--- config.mk ---
export PLATFORM = ihp-sg13g2
export DESIGN_NAME = tube_display_controller
export DESIGN_NICKNAME = d
export VERILOG_FILES = /design/src/rtl/tube_display_controller.sv
export SDC_FILE = /design/constraint.sdc
export NUM_CORES = 1
export LEC_CHECK = 0
export BUFFER_PORTS_ARGS = -buffer_cell sg13g2_buf_2
export CORE_ASPECT_RATIO = 0.9
export CORE_MARGIN = 17
export CORE_UTILIZATION = 54
export CTS_BUF_LIST = sg13g2_buf_2
export CTS_CLUSTER_DIAMETER = 60
export DETAILED_ROUTE_END_ITERATION = 7
export GPL_ROUTABILITY_DRIVEN = 0
export PLACE_DENSITY = 0.8
export SYNTH_ARGS = -nofsm -noshare
export SYNTH_HDL_FRONTEND = slang
export SYNTH_SLANG_ARGS = --single-unit
--- constraint.sdc ---
create_clock -name iCpuClock -period 1.4 [get_ports iCpuClock]
set_clock_uncertainty 0.2 [all_clocks]
set_input_delay 0.35 -clock iCpuClock [delete_from_list [all_inputs] [get_ports iCpuClock]]
set_output_delay 0.35 -clock iCpuClock [all_outputs]
set_load 0.01 [all_outputs]
--- src/rtl/tube_display_controller.sv ---
`default_nettype none
// tube_display_controller: latches CPU tube writes and scans them onto an
// 8-digit common-anode seven-segment display.  Rev 1.0
module tube_display_controller #(
  parameter int SCAN_DIVIDER = 100000
) (
  input  logic        iCpuClock,
  input  logic        iCpuReset,
  input  logic        iDoTubeWrite,
  input  logic [1:0]  iTubeAddress,
  input  logic [15:0] iTubeDataToWrite,
  output logic [7:0]  oSegment,
  output logic [7:0]  oDigitSelect,
  output logic [2:0]  oScanIndex
);

  localparam int              CNT_W    = $clog2(SCAN_DIVIDER);
  localparam logic [CNT_W-1:0] CNT_LAST = CNT_W'(SCAN_DIVIDER - 1);

  logic [15:0]      data_low_q, data_low_d;
  logic [15:0]      data_high_q, data_high_d;
  logic [7:0]       enable_q, enable_d;
  logic [7:0]       dp_q, dp_d;
  logic [CNT_W-1:0] cnt_q, cnt_d;
  logic [2:0]       idx_q, idx_d;
  logic [7:0]       seg_q, seg_d;
  logic [7:0]       sel_q, sel_d;
  logic [31:0]      digits;
  logic [3:0]       nibble;

  function automatic logic [6:0] hex7(input logic [3:0] n);
    logic [6:0] p;
    case (n)
      4'h0: p = 7'h40;  4'h1: p = 7'h79;  4'h2: p = 7'h24;  4'h3: p = 7'h30;
      4'h4: p = 7'h19;  4'h5: p = 7'h12;  4'h6: p = 7'h02;  4'h7: p = 7'h78;
      4'h8: p = 7'h00;  4'h9: p = 7'h10;  4'hA: p = 7'h08;  4'hB: p = 7'h03;
      4'hC: p = 7'h46;  4'hD: p = 7'h21;  4'hE: p = 7'h06;  default: p = 7'h0E;
    endcase
    return p;
  endfunction

  assign digits = {data_high_q, data_low_q};
  assign nibble = digits[{idx_q, 2'b00} +: 4];

  always_comb begin
    data_low_d  = data_low_q;
    data_high_d = data_high_q;
    enable_d    = enable_q;
    dp_d        = dp_q;
    if (iDoTubeWrite) begin
      case (iTubeAddress)
        2'd0:    data_low_d  = iTubeDataToWrite;
        2'd1:    data_high_d = iTubeDataToWrite;
        2'd2:    enable_d    = iTubeDataToWrite[7:0];
        default: dp_d        = iTubeDataToWrite[7:0];
      endcase
    end

    if (cnt_q == CNT_LAST) begin
      cnt_d = '0;
      idx_d = idx_q + 3'd1;
    end else begin
      cnt_d = cnt_q + CNT_W'(1);
      idx_d = idx_q;
    end

    // Outputs follow the current index/registers, so they trail them by one edge.
    if (enable_q[idx_q]) begin
      sel_d = ~(8'b1 << idx_q);
      seg_d = {~dp_q[idx_q], hex7(nibble)};
    end else begin
      sel_d = 8'hFF;
      seg_d = 8'hFF;
    end
  end

  always_ff @(posedge iCpuClock or negedge iCpuReset) begin
    if (!iCpuReset) begin
      data_low_q  <= 16'h0000;
      data_high_q <= 16'h0000;
      enable_q    <= 8'hFF;
      dp_q        <= 8'h00;
      cnt_q       <= '0;
      idx_q       <= 3'd0;
      seg_q       <= 8'hFF;
      sel_q       <= 8'hFF;
    end else begin
      data_low_q  <= data_low_d;
      data_high_q <= data_high_d;
      enable_q    <= enable_d;
      dp_q        <= dp_d;
      cnt_q       <= cnt_d;
      idx_q       <= idx_d;
      seg_q       <= seg_d;
      sel_q       <= sel_d;
    end
  end

  assign oSegment     = seg_q;
  assign oDigitSelect = sel_q;
  assign oScanIndex   = idx_q;

endmodule
`default_nettype wire

* Word level (Yosys, flattened, before mapping)
Memory sizes are Yosys's and may differ from the RTL's. Index checks and enable logic that the tools add are counted.
Word-level totals: register bits 84, bits in read-only memories 112, logic and storage cells 33, memories kept 1
Memory list:
- (no name shown) | words 16, width 7, read ports 1, clocked after memory_dff 0, write ports 0, line 33 | case (n)
Operators by class: add/sub/neg operators 2, magnitude comparators 1, eq/ne operators 3, shifts and indexed selects 2, multiplexer cells 7, bitwise logic cells 3, reductions and logical operators 6
Operators by type and width (count):
- $shiftx A32 B6 Y4 | 1
- $add A17 B1 Y17 const B | 1
- $eq A17 B17 Y1 const B | 1
- $mux W17 | 1
- $mux W8 | 2
- $not A8 Y8 | 1
- $reduce_and A2 Y1 | 4
- $shl A1 B3 Y8 const A | 1
- $bmux W1 S3 | 2
- $lt A3 B4 Y1 const B | 1
- $add A3 B1 Y3 const B | 1
- $reduce_or A3 Y1 | 1
- $eq A2 B1 Y1 const B | 1
- $eq A2 B2 Y1 const B | 1
- $logic_not A2 Y1 | 1
- $mux W1 | 2
- $not A1 Y1 | 2

* Logic depth before layout (Yosys ltp)
Gate-level depths: netlist (run 1).
depth after elaboration 4, mapped depth 8

* Least setup slack after synthesis (run 1)
OpenSTA, ideal clock, no wires.
path type register -> register, start point register idx_q[1] (netlist: oScanIndex[1]), end point register seg_q[0] (netlist: oSegment[0]), arrival 1.146 ns, slack -0.085 ns, stages on the path, launching flop included 9, buffers on the path 2, cell sequence dfrbpq_1 > buf_8 > mux4_1 > mux2_1 > buf_4 > nor2b_2 > o21ai_1 > o21ai_1 > a221oi_1
Between the ends: cells in the longest elaborated chain, start to end 3, elaborated cells between the ends (all ways) 5, classes of those cells shift (1); mux (3); memory (1)
RTL lines:
- start: declaration | line 25 | logic [2:0] idx_q, idx_d;
- start signal: assignment | line 93 | idx_q <= idx_d;
- $shiftx A32 B6 Y4 or $bmux W1 S3 (tied branches) | line 43, 68
- $mem_v2 Z16 W7 or $mux W1 (tied branches)
- $mux W8 * | line 68 | if (enable_q[idx_q]) begin
- end signal: assignment | line 94 | seg_q <= seg_d;
- end: declaration | line 26 | logic [7:0] seg_q, seg_d;
Mark *: on every way between the ends. The rest lies on a longest branch, timed or not. The select of a mux whose other input is x is not followed. A chain may end at the register's enable or synchronous reset.

* Worst setup path after layout (run 1)
start point register idx_q[1] (netlist: oScanIndex[1]), end point register seg_q[5] (netlist: oSegment[5])
The elaborated chain is that of the path after synthesis.

==> metrics.md, run 1 <==
| Metric | Value |
|---|---|
| Worst-path clk slew | `roughly 0.080 ns` |
| Crit path time final | `1.57 ns` |
| Die area | `21700 um^2` |
| Clock Power Share | `15.3%` |
| # IOs | `40` |
| Gr usage total | `7.42%` |
| DPL Wire Length | `8140 um` |
| Normalized max-slew margin | `between 80 and 90%` |
| Max-fanout violation count | `1` |
| Failing checks | `max-fanout violations, negative setup slack` |
| Top cells by area, synth | `dfrbpq_1 60%, mux2_1 12%, mux4_1 5.5%` |
| Core Region | `12100 um^2` |
| CP Buf/Inv Count | `3` |
| Yosys cell types | `32` |
| # diodes | `0` |
| CP Class | `register to register` |
| Switching pwr | `slightly above 0.9 mW` |
| Critical Path RT | `1.39 ns` |
| Fmax | `636 MHz` |
| DRT antenna net count | `0` |
| Synth Warn # | `1` |
| Cell count after synthesis | `305` |
| Final hold violation count | `0` |
| Initial Utilization | `57.1%` |
| Non-filler cells, final | `roughly 450` |
| Synth Flop Type | `dfrbpq_1` |
| Internal Power | `4.25 mW` |
| Gate power share | `a little over an eighth` |
| Placed instance count | `388` |
| Crit Path Max Fanout | `5` |
| CTS Buf Count | `17` |
| Leakage power | `approximately 290 nW` |
| Vias in the first global route | `roughly 3000` |
| First-pass GRT wire length | `18300 um` |
| H-tree depth | `4` |
| Total power | `5.16 mW` |
| Critical path's slowest cell | `dfrbpq_2` |
| Reg2Reg Depth | `8` |
| Kind of launch point of the worst setup path | `register` |
| Worst Path Arrival | `1.56 ns` |
| Antenna violations before repair | `0` |
| Post-Syn Nets | `about 330` |
| Largest stage delay, worst path | `0.23 ns` |
| Mapped Area | `6910 um^2` |
| Per-cell routed wire length | `25.1 um` |
| Syn Area/Cell | `22.7 um^2` |
| CP endpoint kind | `register` |
| Row cnt | `27` |
| Tapcell count | `0` |
| Hold WC Path Type | `input port to asynchronous set/reset pin` |
| Drt pass-1 iters | `6` |
| Grt ovf | `0` |
| Period utilisation layout | `112%` |
| Sw Ratio | `17.8%` |
| Final setup viols | `8` |
| Die Ht | `roughly 140 um` |
| Sink Count | `84` |
| DR vias/cell | `6.03` |
| CTS Buffer Depth | `2` |
| Fin nets | `between 400 and 500` |
| Commonest cells after routing, fill and taps aside | `81 x dfrbpq_1, 72 x buf_2, 49 x buf_1` |
| Register area share after synthesis | `about three fifths` |
| Top Family by Delay on Critical Path | `multiplexers` |
| Post-synth top area share | `59.5%` |
| Critical Path, Cell by Cell | `buf_8 -> mux4_1 -> mux2_2 -> buf_2 -> nor2b_2 -> buf_1 -> o21ai_1 -> a221oi_1` |
| Area leader, netlist | `dfrbpq_1` |
| Max Cap Viol | `0` |
| PD cells | `610 nW/um^2` |
| Die X | `153 um` |
| Share of cells above drive strength 1 | `a little under a quarter` |
| Area Overhead vs Synth | `22.5%` |
| IO Port Bufs | `39` |
| Later-pin clock latency in the skew report | `~0.34 ns` |
| Pin count of the biggest net entering global routing | `17` |
| DRT Wirelength | `11300 um` |
| CP Depth | `8` |
| DRC viols | `0` |
| Seq pwr share | `between 70% and 80%` |
| Final worst slack | `-0.173 ns` |
| CTS tree | `done` |
| Worst-margin pin slew | `between 0.4 and 0.5 ns` |
| Initial drt markers | `between 100 and 150` |
| Max IR drop VDD | `6.60 mV` |
| RSZ-0062 raised after global routing | `true` |
| Most common cell after layout, fill and taps aside | `dfrbpq_1` |
| Root Buffer | `buf_2` |
| Synth Register Bits | `84` |
| Final Max Tran Viols | `0` |
| Status | `finished, violations left` |
| Vias after detailed routing | `2727` |
## per-layer routing
layer	track usage [%]	wire length, um	vias to the layer above
Metal4	0	194	0
Metal2	18.6	6030	1256
Metal3	12.0	5100	49
Metal1	-	-	1422
Metal5	0	0	-
## state kept, by name, indices dropped and copies added (netlist names)
name          cells
oScanIndex        3
cnt_q            17
oDigitSelect      8
data_high_q      16
data_low_q       16
enable_q          8
oSegment          8
dp_q              8
## cells in the mapped netlist, types with 4 or more instances
master	n
a21oi_1	4
a221oi_1	5
and2_1	4
buf_1	8
dfrbpq_1	84
inv_1	24
mux2_1	45
mux4_1	10
nand2_1	24
nand3_1	7
nor2_1	11
nor3_1	8
nor4_1	7
o21ai_1	15
xnor2_1	14
xor2_1	4
## worst register-to-register path: cells and delay by family, from the launching register on
kind	cells	stage delay [ns]
muxes	2	0.40
DFF	1	0.23
AOI/OAI and AO/OA	2	0.21
and+or+nand+nor	1	0.07
buffers and inverters	3	0.31
## power by group through the flow
stage	Sequential (mW)	Clock, mW	Combinational [mW]
after floorplan	3.71	0	0.363
after global placement	3.75	0	0.549
after detailed placement	3.75	0	0.569
after CTS	3.69	0.790	0.648
after global routing	3.71	0.891	0.743
final	3.69	0.791	0.682
## timing repair
action | CTS | global route
pin swaps | 6 | 6
setup endpoints to repair | 9 | 21
hold buffers | 13 | 3
resized for setup | 16 | 16
hold endpoints to repair | 16 | 6
setup buffers | 15 | 7
## cells by family after synthesis
logic type | count (synthesis) | share of synthesized area (%)
muxes | 56 | 17.6
and+or+nand+nor | 83 | 11.2
DFF | 84 | 59.5
AOI/OAI and AO/OA | 25 | 3.73
xor gates and xnor gates | 18 | 3.78
buffers and inverters | 39 | 4.22
## path summary, 6_finish.rpt
check                                     startpoint                        end  slack (ns)
max                        oScanIndex[1]$_DFFE_PN0P_      oSegment[5]$_DFF_PN1_       -0.17
min                                        iCpuReset        dp_q[5]$_DFFE_PN0P_        0.07
max reg2reg                oScanIndex[1]$_DFFE_PN0P_      oSegment[5]$_DFF_PN1_       -0.17
min reg2reg                       cnt_q[3]$_DFF_PN0_         cnt_q[3]$_DFF_PN0_        0.09
max in group asynchronous                  iCpuReset  oDigitSelect[3]$_DFF_PN1_        0.59
min in group iCpuClock               iTubeAddress[1]    enable_q[3]$_DFFE_PN1P_        0.08
## per-stage QoR
step | hold slack (ns) | utilization [%] | setup slack [ns] | setup TNS (ns) | area (um^2)
2_1_floorplan | 0.0481 | - | -0.0377 | -0.0377 | 6920
3_3_place_gp | 0.0732 | 62.9 | -0.0850 | -0.499 | 7610
3_5_place_dp | 0.0754 | 62.9 | -0.130 | -0.896 | 7610
4_1_cts | 0.000293 | 68.1 | -0.134 | -0.665 | 8240
5_1_grt | 0.0308 | 70.0 | -0.214 | -1.44 | 8470
6_report | 0.0663 | 70.0 | -0.173 | -0.956 | 8470
## cell type report
type / count / area (um^2)
Multi-Input combinational cell: 182 / 2540
Clock buffer: 17 / 154
Clock inverter: 12 / 65.3
Fill cell: 526 / 3630
Timing Repair Buffer: 133 / 1460
Inverter: 24 / 131
Sequential cell: 84 / 4120
Note: power is estimated with default switching activity, not from simulation.
==> inputs of run 2 (changes only) <==
--- a/config.mk
+++ b/config.mk
@@ -13,7 +13,7 @@
 export CTS_CLUSTER_DIAMETER = 60
 export DETAILED_ROUTE_END_ITERATION = 7
 export GPL_ROUTABILITY_DRIVEN = 0
-export PLACE_DENSITY = 0.8
+export PLACE_DENSITY = 0.87
 export SYNTH_ARGS = -nofsm -noshare
 export SYNTH_HDL_FRONTEND = slang
 export SYNTH_SLANG_ARGS = --single-unit
==> run 2 against run 1 <==
  * Non-clock buffer count fell by 10
  * Sequential share of layout area rose by 0.36 points
  * Final cell count decreased by 2.2%
  * The run still ends with max-fanout violations, negative setup slack unresolved
  * Setup slack gained 0.046 ns
  * Clock power fell by 0.9%
  * Maximum frequency grew 3.0%
  * Critical path depth is 1 lower
  * Power down 0.49%
  * Global-route usage decreased by 0.13 points
==> metrics.md, run 2 (synthesized netlist as in run 1, its figures left out) <==
| Metric | Value |
|---|---|
| Status | `finished, violations left` |
| Failing checks | `max-fanout violations, negative setup slack` |
| Commonest cells after routing, fill and taps aside | `81 x dfrbpq_1, 67 x buf_2, 44 x mux2_1` |
| Max IR drop VDD | `7.52 mV (+14%)` |
| Vias in the first global route | `2759 (-6.7%)` |
| Vias after detailed routing | `2706 (-0.77%)` |
| Row cnt | `27 (unchanged)` |
| Fmax | `655 MHz (+3.0%)` |
| DPL Wire Length | `8320 um (+2.2%)` |
| Largest register FFs | `17 (unchanged)` |
| Final setup viols | `8 (unchanged)` |
| Root Buffer | `buf_2` |
| Sink Count | `84 (unchanged)` |
| Max-fanout violation count | `1 (unchanged)` |
| Worst Path Arrival | `1.52 ns (-0.04 ns)` |
| Final worst slack | `-0.127 ns (+0.0460 ns)` |
| Die X | `153 um (unchanged)` |
| Area Overhead vs Synth | `21.6%` |
| IO Port Bufs | `39 (unchanged)` |
| H-tree depth | `4 (unchanged)` |
| Kind of launch point of the worst setup path | `register` |
| DRT antenna net count | `0 (unchanged)` |
| Share of cells above drive strength 1 | `23.5% (+0.74 points)` |
| CTS Buf Count | `17 (unchanged)` |
| Tapcell count | `0 (unchanged)` |
| DR vias/cell | `6.12 (+1.5%)` |
| DRT Wirelength | `11300 um (-0.43%)` |
| Total power | `5.14 mW (-0.49%)` |
| Metal3 wire length | `5110 um (+0.25%)` |
| Drt pass-1 iters | `4 (-2)` |
| CTS Buffer Depth | `2 (unchanged)` |
| Antenna violations before repair | `0 (unchanged)` |
| Die area | `21700 um^2 (unchanged)` |
| # diodes | `0 (unchanged)` |
| Fin nets | `453 (-2.2%)` |
| DRC viols | `0 (unchanged)` |
| CP endpoint kind | `register` |
| Worst hold slack | `0.0970 ns (+0.0306 ns)` |
| Later-pin clock latency in the skew report | `0.33 ns (about the same)` |
| CTS tree | `done` |
| Normalized max-slew margin | `80.1% (-2.1 points)` |
| Most common cell after layout, fill and taps aside | `dfrbpq_1` |
| Initial Utilization | `57.1% (unchanged)` |
| Die Ht | `141 um (unchanged)` |
| Worst-margin pin slew | `0.499 ns (+0.0532 ns)` |
| Per-cell routed wire length | `25.5 um (+1.8%)` |
| Leakage power | `299 nW (+2.8%)` |
| Reg with most FFs | `cnt_q` |
| Final hold violation count | `0 (unchanged)` |
| Initial drt markers | `120 (-4.8%)` |
| Worst-path clk slew | `0.07 ns (about the same)` |
| Critical Path RT | `1.40 ns (about the same)` |
| # IOs | `40 (unchanged)` |
| Reg-to-reg slack, setup | `-0.13 ns (+0.05 ns)` |
| Crit Path Max Fanout | `5 (unchanged)` |
| Max Cap Viol | `0 (unchanged)` |
| Hold WC Path Type | `input port to asynchronous set/reset pin` |
| Metal2 wire length | `5630 um (-6.6%)` |
| Period utilisation layout | `109% (-3.3 points)` |
| Crit path time final | `1.53 ns (-0.0460 ns)` |
| Pin count of the biggest net entering global routing | `17 (unchanged)` |
| First-pass GRT wire length | `17600 um (-3.7%)` |
| Top Registers | `cnt_q (17), data_high_q (16), data_low_q (16)` |
| PD cells | `611 nW/um^2 (+0.24%)` |
| CP Class | `register to register` |
| Metal4 Routed Length | `532 um (+170%)` |
| RSZ-0062 raised after global routing | `true` |
| Core Region | `12100 um^2 (unchanged)` |
| Grt ovf | `0 (unchanged)` |
| Final Max Tran Viols | `0 (unchanged)` |
| Gr usage total | `7.29% (-0.13 points)` |
## run 2: cell count changes in the layout (fill, tap and decap cells not counted)
cell | previous run | this run
and2_1 | 2 | 3
and2_2 | 2 | 1
buf_1 | 49 | 37
buf_16 | 3 | 0
buf_2 | 72 | 67
buf_4 | 3 | 5
buf_8 | 7 | 15
inv_1 | 36 | 35
inv_2 | 0 | 1
nor4_1 | 6 | 7
nor4_2 | 2 | 1
## run 2: power breakdown
group	total [mW]	switching [mW]	internal (mW)
sequential	3.70	0.110	3.59
clock	0.784	0.521	0.262
combinational	0.659	0.272	0.387
## run 2: stage by stage
step / setup TNS [ns] / util (%) / area (um^2) / worst slack, ns / cells
after global routing: -1.27 / 69.5 / 8410 / -0.194 / 442
after global placement: -0.423 / 63.4 / 7670 / -0.0722 / 385
after floorplan: -0.0377 / - / 6920 / -0.0377 / 305
after CTS: -0.475 / 68.1 / 8240 / -0.0875 / 437
final: -0.663 / 69.5 / 8410 / -0.127 / 442
after detailed placement: -0.706 / 63.4 / 7670 / -0.123 / 385
## run 2: critical path, stage by stage (launching register included)
cell	delay (ns)
dfrbpq_2	0.22
buf_8	0.09
mux4_1	0.24
mux2_2	0.18
nor2b_2	0.11
o21ai_1	0.14
o21ai_1	0.08
a221oi_1	0.12
## run 2: worst paths after layout
| path | startpoint | to | cells after the start |
|---|---|---|---|
| max | oScanIndex[1]$_DFFE_PN0P_ | oSegment[0]$_DFF_PN1_ | 7 |
| min | iCpuReset | data_high_q[15]$_DFFE_PN0P_ | 1 |
| max reg2reg | oScanIndex[1]$_DFFE_PN0P_ | oSegment[0]$_DFF_PN1_ | 7 |
| min reg2reg | cnt_q[4]$_DFF_PN0_ | cnt_q[4]$_DFF_PN0_ | 1 |
| max in group asynchronous | iCpuReset | oDigitSelect[4]$_DFF_PN1_ | 3 |
| min in group iCpuClock | cnt_q[4]$_DFF_PN0_ | cnt_q[4]$_DFF_PN0_ | 1 |
## run 2: timing repair
item,CTS,global route
resized for setup,8,20
gates cloned,0,0
hold endpoints to repair,21,1
endpoints found under the setup margin,9,17
hold buffers,15,1
setup buffers,8,5
pin swaps,6,6
## run 2: metal layers
layer	up-vias	share of wire, %	global-route usage, %
Metal5	-	0	0
Metal3	91	45	11.5
Metal1	1402	-	-
Metal2	1213	50	18.6
Metal4	0	4.7	0.0645
## run 2: cell type report
class                           instances  area (um^2)
Sequential cell                        84         4120
Clock inverter                         12         65.3
Timing Repair Buffer                  123         1410
Inverter                               24          132
Clock buffer                           17          154
Fill cell                             509         3690
Multi-Input combinational cell        182         2530
==> inputs of run 3 (changes only) <==
--- a/config.mk
+++ b/config.mk
@@ -13,7 +13,7 @@
 export CTS_CLUSTER_DIAMETER = 60
 export DETAILED_ROUTE_END_ITERATION = 7
 export GPL_ROUTABILITY_DRIVEN = 0
-export PLACE_DENSITY = 0.87
+export PLACE_DENSITY = 0.77
 export SYNTH_ARGS = -nofsm -noshare
 export SYNTH_HDL_FRONTEND = slang
 export SYNTH_SLANG_ARGS = --single-unit
==> run 3 against run 2 <==
  * The flow still finishes with violations (max-fanout violations, negative setup slack)
  * First-iteration DRC count grew 66%
  * Via count grew 1.8%
  * Maximum frequency grew 1.7%
  * Critical path type unchanged
==> metrics.md, run 3 (synthesized netlist as in run 1, its figures left out) <==
| Metric | Value |
|---|---|
| Final hold violation count | `0 (unchanged)` |
| Failing checks | `max-fanout violations, negative setup slack` |
| H-tree depth | `4 (unchanged)` |
| Die Ht | `141 um (unchanged)` |
| RSZ-0062 raised after global routing | `true` |
| First-pass GRT wire length | `18400 um (+4.4%)` |
| Later-pin clock latency in the skew report | `0.35 ns (+0.02 ns)` |
| Worst Path Arrival | `1.49 ns (-0.03 ns)` |
| Gr usage total | `7.58% (+0.29 points)` |
| CP endpoint kind | `register` |
| Commonest cells after routing, fill and taps aside | `81 x dfrbpq_1, 72 x buf_2, 47 x buf_1` |
| Root Buffer | `buf_2` |
| Seq pwr share | `71.1% (-0.8 points)` |
| Sw Ratio | `18.0% (+0.46 points)` |
| Fmax | `666 MHz (+1.7%)` |
| Drt pass-1 iters | `4 (unchanged)` |
| Largest stage delay, worst path | `0.22 ns (-0.02 ns)` |
| Worst-path clk slew | `0.07 ns (about the same)` |
| Status | `finished, violations left` |
| CP Buf/Inv Count | `1 (unchanged)` |
| Top Family by Delay on Critical Path | `multiplexers` |
| Initial Utilization | `57.1% (unchanged)` |
| Vias in the first global route | `2874 (+4.2%)` |
| CTS tree | `done` |
| # IOs | `40 (unchanged)` |
| Worst-margin pin slew | `0.506 ns (+0.00707 ns)` |
| Total power | `5.20 mW (+1.1%)` |
| Max IR drop VDD | `5.87 mV (-22%)` |
| Final setup viols | `6 (-2)` |
| DPL Wire Length | `8280 um (-0.45%)` |
| Max Cap Viol | `0 (unchanged)` |
| Critical Path, Cell by Cell | `buf_8 -> mux4_1 -> mux2_2 -> nor2b_1 -> o21ai_1 -> o21ai_1 -> a221oi_1` |
| Kind of launch point of the worst setup path | `register` |
| Worst hold slack | `0.0649 ns (-0.0321 ns)` |
| Die area | `21700 um^2 (unchanged)` |
| Fin nets | `466 (+2.9%)` |
| Grt ovf | `0 (unchanged)` |
| Max-fanout violation count | `1 (unchanged)` |
| Final Max Tran Viols | `0 (unchanged)` |
| Row cnt | `27 (unchanged)` |
| CTS Buffer Depth | `2 (unchanged)` |
| CP Class | `register to register` |
| Layout fillers | `494 (-2.9%)` |
| Critical Path RT | `1.39 ns (about the same)` |
| Switching pwr | `0.937 mW (+3.7%)` |
| IO Port Bufs | `39 (unchanged)` |
| Most common cell after layout, fill and taps aside | `dfrbpq_1` |
| Die X | `153 um (unchanged)` |
| Sink Count | `84 (unchanged)` |
| Area Overhead vs Synth | `23.9%` |
| Pin count of the biggest net entering global routing | `17 (unchanged)` |
| Metal4 Routed Length | `295 um (-45%)` |
| Leakage power | `292 nW (-2.3%)` |
| DR vias/cell | `6.05 (-1.1%)` |
| CTS Buf Count | `17 (unchanged)` |
| Gate power share | `13.5% (+0.7 points)` |
| Final worst slack | `-0.101 ns (+0.0258 ns)` |
| Antenna violations before repair | `0 (unchanged)` |
| Finished Cell Area | `8570 um^2 (+1.9%)` |
| DRC viols | `0 (unchanged)` |
| Initial drt markers | `199 (+66%)` |
| PD cells | `607 nW/um^2 (-0.74%)` |
| Top Registers | `cnt_q (17), data_high_q (16), data_low_q (16)` |
| Normalized max-slew margin | `79.8% (-0.28 points)` |
| DRT antenna net count | `0 (unchanged)` |
| Clock Power Share | `15.4% (+0.2 points)` |
| Per-cell routed wire length | `25.7 um (+0.73%)` |
| Tapcell count | `0 (unchanged)` |
| Metal3 wire length | `5370 um (+5.1%)` |
| Metal2 wire length | `6030 um (+7.0%)` |
| Crit path time final | `1.50 ns (-0.0258 ns)` |
| CP dominant cell by count | `o21ai_1` |
| Share of cells above drive strength 1 | `24.8% (+1.3 points)` |
| Internal Power | `4.26 mW (+0.57%)` |
| Dpl cell area | `7650 um^2 (-0.14%)` |
| Reg with most FFs | `cnt_q` |
| Core Region | `12100 um^2 (unchanged)` |
| # diodes | `0 (unchanged)` |
| Period utilisation layout | `107% (-1.8 points)` |
| Critical path's slowest cell | `dfrbpq_2` |
| Crit Path Max Fanout | `7 (+2)` |
| Vias after detailed routing | `2755 (+1.8%)` |
| Hold WC Path Type | `input port to asynchronous set/reset pin` |
| Largest register FFs | `17 (unchanged)` |
| DRT Wirelength | `11700 um (+3.7%)` |
[run 3: layer usage]
| metal | track usage [%] | up-vias | share of wire [%] |
|---|---|---|---|
| Metal5 | 0 | - | 0 |
| Metal4 | 0 | 0 | 2.5 |
| Metal3 | 12.5 | 71 | 46 |
| Metal2 | 18.6 | 1257 | 52 |
| Metal1 | - | 1427 | - |
[run 3: cell type report]
type	count	area (um^2)	area share (%)
clock buffers	17	154	1.80
clock inverters	12	65.3	0.762
inverters	24	131	1.52
multi-input cells	182	2570	30.0
flip-flops and latches	84	4120	48.1
repair buffers	136	1530	17.8
[run 3: through the flow]
stage / instances / setup slack [ns] / utilization (%) / setup TNS, ns
2_1_floorplan: 305 / -0.0377 / - / -0.0377
3_3_place_gp: 386 / -0.00388 / 63.3 / -0.00388
3_5_place_dp: 386 / -0.0931 / 63.3 / -0.344
4_1_cts: 440 / -0.0935 / 68.6 / -0.324
5_1_grt: 455 / -0.194 / 70.8 / -1.11
6_report: 455 / -0.101 / 70.8 / -0.492
[run 3: power groups by stage]
stage               Clock, mW  Sequential, mW  Combinational (mW)
floorplan                   0            3.71               0.363
global placement            0            3.75               0.550
detailed placement          0            3.76               0.568
CTS                     0.803            3.70               0.643
global route            0.904            3.72               0.767
finish                  0.800            3.70               0.701
[run 3: path summary, 6_finish.rpt]
path	end	slack, ns	from	cells after the start
setup / recovery	oSegment[0]$_DFF_PN1_	-0.10	oScanIndex[1]$_DFFE_PN0P_	7
hold / removal	data_high_q[15]$_DFFE_PN0P_	0.06	iCpuReset	1
setup reg to reg	oSegment[0]$_DFF_PN1_	-0.10	oScanIndex[1]$_DFFE_PN0P_	7
hold reg to reg	oDigitSelect[2]$_DFF_PN1_	0.09	enable_q[2]$_DFFE_PN1P_	1
max in group asynchronous	oSegment[0]$_DFF_PN1_	0.64	iCpuReset	2
min in group iCpuClock	oDigitSelect[2]$_DFF_PN1_	0.09	enable_q[2]$_DFFE_PN1P_	1
[run 3: worst reg2reg max path, delay by kind of cell (launching register included)]
family | cells | stage delay (ns)
multiplexers | 2 | 0.39
AO/OA/AOI/OAI | 3 | 0.36
flip-flops | 1 | 0.22
AND/OR/NAND/NOR | 1 | 0.10
buffers and inverters | 1 | 0.09
[run 3: repair_timing]
item	CTS	global route
setup endpoints to repair	8	19
hold endpoints to repair	22	0
setup buffers	9	19
gates resized for setup	18	23
hold buffers	16	0
pin swaps	11	14
